**config.mk**
```make
export PLATFORM = ihp-sg13g2
export DESIGN_NAME = if_id_stage
export DESIGN_NICKNAME = d
export VERILOG_FILES = /design/src/rtl/pipe_pkg.sv /design/src/rtl/hazard_detect.sv /design/src/rtl/if_id_stage.sv
export SDC_FILE = /design/constraint.sdc
export NUM_CORES = 1
export LEC_CHECK = 0
export ABC_CLOCK_PERIOD_IN_PS = 2300
export CAP_MARGIN = 5
export CORE_UTILIZATION = 62
export DETAILED_ROUTE_END_ITERATION = 10
export DONT_BUFFER_PORTS = 1
export PLACE_DENSITY = 0.91
export SYNTH_ARGS = -nofsm -noshare
export SYNTH_HDL_FRONTEND = slang
export SYNTH_HIERARCHICAL = 1
export SYNTH_SLANG_ARGS = --single-unit
```
**constraint.sdc**
```tcl
create_clock -name clk_i -period 2.3 [get_ports clk_i]
set_input_delay 0.46 -clock clk_i [delete_from_list [all_inputs] [get_ports clk_i]]
set_output_delay 0.46 -clock clk_i [all_outputs]
set_load 0.02 [all_outputs]
```
**src/rtl/pipe_pkg.sv**
```systemverilog
// Shared opcode constants, NOP encoding and register-use helpers for the pipeline.
package pipe_pkg;

    localparam logic [6:0] OP_LOAD   = 7'b0000011;
    localparam logic [6:0] OP_STORE  = 7'b0100011;
    localparam logic [6:0] OP_BRANCH = 7'b1100011;
    localparam logic [6:0] OP_R      = 7'b0110011;
    localparam logic [6:0] OP_LUI    = 7'b0110111;
    localparam logic [6:0] OP_AUIPC  = 7'b0010111;
    localparam logic [6:0] OP_JAL    = 7'b1101111;

    // addi x0, x0, 0
    localparam logic [31:0] NOP = 32'h0000_0013;

    // Everything except the upper-immediate forms and JAL reads rs1.
    function automatic logic uses_rs1(input logic [31:0] inst);
        logic [6:0] op;
        op = inst[6:0];
        return !(op == OP_LUI || op == OP_AUIPC || op == OP_JAL);
    endfunction

    // Only register-register, store and branch forms read rs2.
    function automatic logic uses_rs2(input logic [31:0] inst);
        logic [6:0] op;
        op = inst[6:0];
        return (op == OP_R || op == OP_STORE || op == OP_BRANCH);
    endfunction

endpackage

```
**src/rtl/hazard_detect.sv**
```systemverilog
// Load-use hazard detection between the instruction in ID and a load in EX.
module hazard_detect
    import pipe_pkg::*;
(
    input  logic [31:0] inst_ID,
    input  logic        valid_ID,
    input  logic [31:0] inst_EX,
    input  logic        RegWEn_EX,
    output logic        lu
);

    logic [4:0] rd_EX;
    logic [4:0] rs1_ID;
    logic [4:0] rs2_ID;
    logic       src_match;

    // A load in EX whose destination feeds a source the ID instruction actually reads.
    always_comb begin
        rd_EX     = inst_EX[11:7];
        rs1_ID    = inst_ID[19:15];
        rs2_ID    = inst_ID[24:20];
        src_match = (uses_rs1(inst_ID) && (rd_EX == rs1_ID)) ||
                    (uses_rs2(inst_ID) && (rd_EX == rs2_ID));
        lu        = valid_ID && (inst_EX[6:0] == OP_LOAD) && RegWEn_EX &&
                    (rd_EX != 5'd0) && src_match;
    end

endmodule

```
**src/rtl/if_id_stage.sv**
```systemverilog
// IF/ID pipeline register with load-use stall, branch flush and perf counters.
module if_id_stage
    import pipe_pkg::*;
#(
    parameter int Width    = 32,
    parameter int CntWidth = 16
) (
    input  logic                clk_i,
    input  logic                rst_i,
    input  logic [Width-1:0]    pc_IF,
    input  logic [Width-1:0]    inst_IF,
    input  logic                fetch_valid_IF,
    input  logic                PCSel_EX,
    input  logic [Width-1:0]    inst_EX,
    input  logic                RegWEn_EX,
    output logic [Width-1:0]    pc_ID,
    output logic [Width-1:0]    inst_ID,
    output logic                valid_ID,
    output logic                pc_en_o,
    output logic                bubble_EX_o,
    output logic [CntWidth-1:0] stall_cnt_o,
    output logic [CntWidth-1:0] flush_cnt_o
);

    localparam logic [Width-1:0]    NOP_W   = Width'(NOP);
    localparam logic [CntWidth-1:0] CNT_MAX = '1;

    logic [Width-1:0]    pc_d, pc_q;
    logic [Width-1:0]    inst_d, inst_q;
    logic                valid_d, valid_q;
    logic [CntWidth-1:0] stall_cnt_d, stall_cnt_q;
    logic [CntWidth-1:0] flush_cnt_d, flush_cnt_q;
    logic                lu;

    hazard_detect u_hazard_detect (
        .inst_ID   (inst_q[31:0]),
        .valid_ID  (valid_q),
        .inst_EX   (inst_EX[31:0]),
        .RegWEn_EX (RegWEn_EX),
        .lu        (lu)
    );

    // Next-state selection: flush beats load-use, which beats a fetch bubble.
    always_comb begin
        pc_d        = pc_q;
        inst_d      = inst_q;
        valid_d     = valid_q;
        stall_cnt_d = stall_cnt_q;
        flush_cnt_d = flush_cnt_q;
        if (PCSel_EX) begin
            pc_d    = pc_IF;
            inst_d  = NOP_W;
            valid_d = 1'b0;
            if (flush_cnt_q != CNT_MAX) flush_cnt_d = flush_cnt_q + 1'b1;
        end else if (lu) begin
            if (stall_cnt_q != CNT_MAX) stall_cnt_d = stall_cnt_q + 1'b1;
        end else if (!fetch_valid_IF) begin
            pc_d    = pc_IF;
            inst_d  = NOP_W;
            valid_d = 1'b0;
        end else begin
            pc_d    = pc_IF;
            inst_d  = inst_IF;
            valid_d = 1'b1;
        end
    end

    // PC enable and ID/EX bubble request, same-cycle; reset holds PC and bubbles EX.
    always_comb begin
        pc_en_o     = 1'b0;
        bubble_EX_o = 1'b1;
        if (!rst_i) begin
            pc_en_o     = PCSel_EX || (!lu && fetch_valid_IF);
            bubble_EX_o = PCSel_EX || lu;
        end
    end

    // Stage register and counters with synchronous reset.
    always_ff @(posedge clk_i) begin
        if (rst_i) begin
            pc_q        <= '0;
            inst_q      <= NOP_W;
            valid_q     <= 1'b0;
            stall_cnt_q <= '0;
            flush_cnt_q <= '0;
        end else begin
            pc_q        <= pc_d;
            inst_q      <= inst_d;
            valid_q     <= valid_d;
            stall_cnt_q <= stall_cnt_d;
            flush_cnt_q <= flush_cnt_d;
        end
    end

    assign pc_ID       = pc_q;
    assign inst_ID     = inst_q;
    assign valid_ID    = valid_q;
    assign stall_cnt_o = stall_cnt_q;
    assign flush_cnt_o = flush_cnt_q;

endmodule

```
**After elaboration in Yosys (flattened, before gate mapping)**

Cells that the tools add are included.

- Flip-flop bits (word level): 97
- Input bits: 101
- Output and inout port bits: 99
- Word-level logic and storage cells: 46

- $add $sub $neg: 2
- Equality and inequality tests: 12
- Multiplexer cells: 6
- Bitwise logic cells: 1
- Reductions and logical operators: 20

Operator list:

| cell | count |
|---|---|
| 32-bit 2-to-1 mux | 3 |
| 16-bit by 1-bit adder with 16-bit output (second input constant) | 2 |
| 16-bit inequality test (second input constant) | 2 |
| 7-bit by 6-bit == test with 1-bit output (second input constant) | 3 |
| 7-bit == test (second input constant) | 2 |
| 5-bit == test | 2 |
| 7-bit by 2-bit == test with 1-bit output (second input constant) | 1 |
| 7-bit by 5-bit == test with 1-bit output (second input constant) | 1 |
| 1-bit logical AND | 7 |
| 1-bit logical OR | 7 |
| 5-bit nonzero test | 1 |
| 1-bit 2-to-1 mux | 3 |
| 3-bit AND reduction | 1 |
| 1-bit logical NOT | 2 |
| 2-bit inequality test (second input constant) | 1 |
| 2-bit AND reduction | 1 |
| 2-bit OR reduction | 1 |
| 1-bit inverter | 1 |

**Logic depth before layout (Yosys ltp)**

Gate-level depths: netlist (run 1).

- Word-level depth: 11
- Depth in mapped cells: 11

**Cells and area by module**

Netlist (run 1), hierarchy kept.

By module, submodules not included:

| module | instances | cells an instance | area each (um^2) | sequential area each (um^2) |
|---|---|---|---|---|
| if_id_stage | 1 | 461 | 8024.0 | 4751.9 |
| hazard_detect | 1 | 29 | 361.1 | 0.0 |

**Least setup slack after synthesis (run 1)**

Ideal clock, no wire load.

- Path kind: input -> output
- Start point: input inst_EX[4]
- End point: output pc_en_o
- Data arrival time: 1.531 ns
- Required time: 1.840 ns
- Setup slack: 0.309 ns
- Stages on the path: 11
- Path buffers: 3
- Cells stage by stage: nor4_2 -> nand3b_1 -> a21oi_1 -> nand4_1 -> a21oi_1 -> buf_1 -> nor2b_1 -> buf_1 -> buf_1 -> nor2_1 -> nor2_1

- Cells in the longest elaborated chain, start to end: 9

Ends and longest elaborated chain:

| element | RTL line | source |
|---|---|---|
| start: declaration | if_id_stage.sv:14 | `input logic [Width-1:0] inst_EX,` |
| 7-bit by 2-bit == test with 1-bit output | hazard_detect.sv:24 | `lu = valid_ID && (inst_EX[6:0] == OP_LOAD) && RegWEn_EX &&` |
| 1-bit logical AND (3 in a row) | hazard_detect.sv:24 |  |
| 1-bit logical AND | hazard_detect.sv:25 | `(rd_EX != 5'd0) && src_match;` |
| net lu | if_id_stage.sv:33 | `logic lu;` |
| 1-bit logical NOT | if_id_stage.sv:73 | `pc_en_o = PCSel_EX \|\| (!lu && fetch_valid_IF);` |
| 1-bit logical AND | if_id_stage.sv:73 |  |
| 1-bit logical OR | if_id_stage.sv:73 |  |
| 1-bit 2-to-1 mux | if_id_stage.sv:72 | `if (!rst_i) begin` |
| end: declaration | if_id_stage.sv:19 | `output logic pc_en_o,` |

The timed path passes the listed nets, and every way through them passes these cells.

**Worst setup path after layout (run 1)**

- Start point: register inst_q[4], in the netlist inst_ID[4]
- End point: output pc_en_o

- Cells in the longest elaborated chain, start to end: 11
- Elaborated cells between the ends (all ways): 19

Ends and longest elaborated chain:

| element | RTL line | source |
|---|---|---|
| start: declaration | if_id_stage.sv:29 | `logic [Width-1:0] inst_d, inst_q;` |
| start signal: assignment | if_id_stage.sv:88 | `inst_q <= inst_d;` |
| 7-bit by 6-bit == test with 1-bit output or 7-bit by 5-bit == test with 1-bit output (tied branches) | pipe_pkg.sv:19 | `return !(op == OP_LUI \|\| op == OP_AUIPC \|\| op == OP_JAL);` |
| 1-bit logical OR (2 in a row) | pipe_pkg.sv:19 |  |
| 1-bit logical NOT | pipe_pkg.sv:19 |  |
| 1-bit logical AND | hazard_detect.sv:22 | `src_match = (uses_rs1(inst_ID) && (rd_EX == rs1_ID)) \|\|` |
| 1-bit logical OR (*) | hazard_detect.sv:22 |  |
| 1-bit logical AND (*) | hazard_detect.sv:25 |  |
| net lu | if_id_stage.sv:33 |  |
| 1-bit logical NOT (*) | if_id_stage.sv:73 |  |
| 1-bit logical AND (*) | if_id_stage.sv:73 |  |
| 1-bit logical OR (*) | if_id_stage.sv:73 |  |
| 1-bit 2-to-1 mux (*) | if_id_stage.sv:72 |  |

The timed path passes the listed nets; every way through them passes the cells marked *.

==> qor.txt, run 1 <==
Status: finished with violations
Failing checks: max-fanout violations
Ports: 200
Tapcell Cnt: 0
Setup TNS: 0 ps
Post-DR wirelength/cell: 28.1 microns
Top post-synthesis cells by area: dfrbpq_1, nand2_1, a21oi_1, nor2_1, a22oi_1
Vias: 3812
CTS root buf: buf_4
Setup crit start: inst_ID[4]
Hpwl dp: 13.6 mm
PwrDens: 361 nW/um^2
Hold_sp: rst_i
Clock transition at path regs: 40 ps
Setup CP Type: register to output port
R2R Path End: stall_cnt_o[10]
Synth Instances: 490
Total Wirelength: 17.2 mm
Final setup violation count: 0
Via-per-instance ratio: 6.21
Hold/Removal Path Class: input port to register
Yosys warns: 4
Remaining antenna violation count: 0
Slowest cell on the critical path: dfrbpq_1
CP Launch Type: register
Area grow syn2layout: 13.5%
RD Place Congestion: 0.568
Clock buffer depth: 2
Post-route setup slack: 108 ps
# rows: 30
Filler Cells Inserted: 591
Layout cell share with drive strength beyond 1: 4.72%
Share of Yosys cell area claimed by the top area cell type: 56.7%
Pin count of the biggest net entering global routing: 78
Antenna Diode Count: 0
Worst EP arrival: 1730 ps
Syn avg cell area: 17.1 sq um
CTS tree: built
Total GRT Usage: 10.1%
Initial antenna violation count: 0
Cell chain of the critical path: inv_1 > nor3_1 > o21ai_1 > nand4_1 > a21oi_2 > buf_2 > nor2b_1 > nor2_1 > nor2_1
CP bufs+invs: 2
Max Cap Violations: 0
Pre-CTS worst setup slack: 172 ps
Crit. End Element: output port
Hold slack: 180 ps
Crit path top cell by count: nor2_1
Synth Register Bits: 97
Sequential element share of the synthesized area: 56.7%
Core region area: 13100 sq um
DIE HEIGHT: 151 microns
First-pass GRT wire length: 26.7 mm
CTS Buf Count: 17
Clock latency on the worst-skew pair: 340 ps
Synth area leader: dfrbpq_1
Clk sink count: 97
Iter 0 DRT Violations: 262
Max VDD drop: 4.02 mV
Number of library cell types mapped by synthesis: 33
Leak: 271 nW
Die area: 22900 sq um
Synthesized area: 8390 sq um
RR Startpoint: inst_ID[6]
H-Tree Depth: 4
Drt drc: 0
DRT Pass-1 Iters: 5
Family with the most delay on the worst path: simple AND/OR/NAND/NOR gates
Top_reg_cell synth: dfrbpq_1
Die width: 151 microns
Gr ovfl total: 0
Fin nets: 702
I/O Buffers: 0
CP peak stage delay: 290 ps
CP max FO: 7
Slew HR: 82.6%
Tcrit/Tclk final: 95.3%
Post-route minimum period: 2190 ps
R2R Setup Slk: 220 ps
Vias in the first global route: 3742
Cells on worst reg2reg path: 10
Max Slew Vio Count: 0
Worst slew pin tran: 436 ps
CTS Hold Bufs: 0
Final Hold Fails: 0
FMAX: 456 MHz
WHS Path Cells: 1
Layout Skew: 5.71 ps
Initial Utilization: 63.9%
Max-fanout violation count: 1
Data required time at the worst endpoint: 1840 ps
Pwr Total: 3.44 mW
Hold Path End: flush_cnt_o[15]
## cell usage after synthesis (all sizes together), types with 4 or more instances
cell    instances
a21oi          50
xor2            5
a22oi          29
nand3          19
nor4           14
nor3           17
nor2           54
buf            32
nand4          12
nor2b          25
and4            4
inv            11
o21ai           9
nand2          76
dfrbpq         97
xnor2           5
mux2           13
## worst max-delay path by stage
stage	endpoint	slack, ps	cells past startpoint
6_report	pc_en_o	110	9
4_1_cts	pc_en_o	50	9
5_1_grt	pc_en_o	-30	9
3_3_place_gp	stall_cnt_o[10]	230	9
3_5_place_dp	stall_cnt_o[9]	170	9
2_1_floorplan	pc_en_o	310	11
## power breakdown
group | switching (mW) | internal [mW]
sequential | 0.0569 | 2.32
combinational | 0.0569 | 0.0290
clock | 0.425 | 0.544
total | 0.539 | 2.90
## cells in the final DEF, fill, tap and decap left out
cell type  instances
or2_1              2
nor3_1            14
nor2b_1           24
nand3_1           19
xnor2_1            5
o21ai_1            9
dfrbpq_2           1
nand4_1           12
nand2_1           74
nor4_1            13
buf_4              1
nor2b_2            1
a21oi_2            2
nand3b_1           3
nand2_2            2
buf_8             16
or4_1              1
a21oi_1           48
buf_1             27
inv_1             26
dfrbpq_1          96
and4_1             4
nor3_2             3
a22oi_1           29
and3_1             3
or4_2              1
nand2b_1           3
tiehi             97
xor2_1             5
nor2_1            54
mux2_1            13
buf_2              1
a221oi_1           2
nor4_2             1
and2_1             2
## cells by family (layout without fill, tap and decap cells)
logic type,after synthesis,after routing,synth area share [%]
AOI/OAI and AO/OA,90,90,10.5
other,1,97,0.0866
DFF,97,97,56.7
muxes,13,13,2.81
and+or+nand+nor,236,236,24.5
buffers and inverters,43,71,3.68
xor gates and xnor gates,10,10,1.73
## flip-flops by register name, indices dropped and copies added, names as in the netlist
name	cells
inst_ID	32
valid_ID	1
flush_cnt_o	16
pc_ID	32
stall_cnt_o	16
## what timing repair did
item	4_1_cts	5_1_grt
setup buffers	0	1
pin swaps	0	1
resized for setup	1	1
setup endpoints to repair	1	1
## per-layer routing
metal	part of all wire, %	track usage [%]	wire length (microns)	up-vias
Metal5	0.052	0	9	-
Metal4	5.6	0.394	973	5
Metal3	38	13.7	6580	155
Metal2	56	28.4	9680	1732
Metal1	-	-	-	1920
## cell type report
class	count	area, sq um	share of cell area (%)
Clock buffer	17	392	4.12
Clock inverter	15	81.6	0.858
Inverter	11	59.9	0.629
Multi-Input combinational cell	349	3320	34.9
Sequential cell	97	4750	49.9
Tie cell	97	704	7.39
Timing Repair Buffer	28	205	2.15
## per-stage QoR
step / std cells / util (%) / area (sq um)
6_report: 614 / 72.6 / 9520
5_1_grt: 614 / 72.6 / 9520
4_1_cts: 613 / 72.5 / 9510
3_5_place_dp: 581 / 68.9 / 9030
3_3_place_gp: 581 / 68.9 / 9030
2_1_floorplan: 586 / - / 9080
Power figures use the tool's default switching activity.
==> run 2: changes to the inputs <==
--- a/config.mk
+++ b/config.mk
@@ -11,6 +11,7 @@
 export DETAILED_ROUTE_END_ITERATION = 10
 export DONT_BUFFER_PORTS = 1
 export PLACE_DENSITY = 0.91
+export REMOVE_ABC_BUFFERS = 1
 export SYNTH_ARGS = -nofsm -noshare
 export SYNTH_HDL_FRONTEND = slang
 export SYNTH_HIERARCHICAL = 1
==> run 2 against run 1 <==
Against the previous run: critical path depth down 1; utilization grew 0.12 points; critical path type unchanged; worst setup slack improved by 37 ps; power is 0.26% higher; register-to-register slack gained 130 ps; the flow still finishes with violations (max-fanout violations); largest cell class unchanged; sequential power about the same; non-clock buffer count unchanged; count of clock-buffer cells in the layout unchanged.
==> qor.txt, run 2 (synthesized netlist as in run 1, its figures left out) <==
Tcrit/Tclk final: 93.7%
Clock buffer depth: 2
FMAX: 464 MHz
Area grow syn2layout: 13.7%
Worst EP arrival: 1700 ps
Via-per-instance ratio: 6.14
Hpwl dp: 13.8 mm
Most common cell after layout, fill and taps aside: tiehi
Data required time at the worst endpoint: 1840 ps
Die width: 151 microns
DIE HEIGHT: 151 microns
Cell chain of the critical path: nor2b_2 > nand4_1 > nor3_2 > nand4_1 > a21oi_2 > buf_4 > buf_2 > nand2b_1
Slowest cell on the critical path: dfrbpq_2
Fin nets: 702
Post-DR wirelength/cell: 28.4 microns
Leak: 271 nW
Max Slew Vio Count: 0
CP Launch Type: register
Failing checks: max-fanout violations
Max Cap Violations: 0
CTS Buf Count: 17
Final setup violation count: 0
Vias in the first global route: 3737
Gr ovfl total: 0
DRT Pass-1 Iters: 4
Tapcell Cnt: 0
Final Hold Fails: 0
Post-route minimum period: 2160 ps
Filler Cells Inserted: 577
Initial antenna violation count: 0
RR Startpoint: inst_ID[5]
Status: finished with violations
Iter 0 DRT Violations: 270
CTS root buf: buf_4
Layout cell share with drive strength beyond 1: 5.54%
CP peak stage delay: 240 ps
Total GRT Usage: 10.5%
Total Wirelength: 17.4 mm
Pre-CTS worst setup slack: 212 ps
Setup CP Type: register to output port
Hold_sp: rst_i
Pwr Total: 3.45 mW
PwrDens: 361 nW/um^2
Hold/Removal Path Class: input port to register
Max-fanout violation count: 1
Setup crit start: inst_ID[5]
Placed insts: 582
Initial Utilization: 63.9%
RSZ-0062 raised after global routing: no
H-Tree Depth: 4
Drt drc: 0
Die area: 22900 sq um
Ports: 200
Layout Skew: 4.48 ps
Antenna Diode Count: 0
RD Place Congestion: 0.598
I/O Buffers: 0
Clock transition at path regs: 40 ps
Post-route setup slack: 145 ps
Crit. End Element: output port
Clock latency on the worst-skew pair: 340 ps
Worst slew pin tran: 484 ps
First-pass GRT wire length: 27.5 mm
CTS tree: built
Family with the most delay on the worst path: simple AND/OR/NAND/NOR gates
Max VDD drop: 4.72 mV
Clk sink count: 97
CP max FO: 8
# rows: 30
Remaining antenna violation count: 0
Core region area: 13100 sq um
Crit path top cell by count: nand4_1
Vias: 3767
CP bufs+invs: 2
Most frequent cells in the layout: tiehi, dfrbpq_1, nand2_1
Slew HR: 80.7%
Pin count of the biggest net entering global routing: 78
Non-Filler Instances: 614
## run 2: final cells by class
cell class | count | area, sq um | area share [%]
inverters | 11 | 59.9 | 0.628
tie cells | 97 | 704 | 7.38
clock buffers | 17 | 392 | 4.11
repair buffers | 28 | 214 | 2.25
flip-flops and latches | 97 | 4760 | 49.9
clock inverters | 15 | 81.6 | 0.856
multi-input cells | 349 | 3330 | 34.9
## run 2: what timing repair did
action / 4_1_cts / 5_1_grt
hold buffers: 0 / 0
endpoints found under the hold margin: 0 / 0
setup buffers: 0 / 0
endpoints found under the setup margin: 1 / 2
resized for setup: 1 / 6
## run 2: through the flow
step	setup TNS [ps]	util, %	cell area (sq um)	hold WS (ps)
2_1_floorplan	-31370	-	8830	327
3_3_place_gp	0	68.9	9040	349
3_5_place_dp	0	68.9	9040	357
4_1_cts	0	72.5	9520	189
5_1_grt	0	72.7	9540	180
6_report	0	72.7	9540	191
## run 2: final timing paths
path,to,slack [ps],cells after the start
worst max-delay path,bubble_EX_o,140,8
worst min-delay path,flush_cnt_o[6],190,1
worst min register to register,pc_ID[20],360,2
worst max register to register,pc_ID[3],350,10
## run 2: where the power goes
part | internal [mW] | total (mW) | switching [mW]
combinational | 0.0292 | 0.0870 | 0.0578
clock | 0.545 | 0.977 | 0.432
sequential | 2.32 | 2.38 | 0.0575
## run 2: layer usage
| metal | share of wire, % | global-route usage (%) | wire length (microns) |
|---|---|---|---|
| Metal2 | 56 | 29.1 | 9670 |
| Metal3 | 40 | 14.5 | 6990 |
| Metal4 | 4.3 | 0.158 | 746 |
| Metal5 | 0 | 0 | 0 |
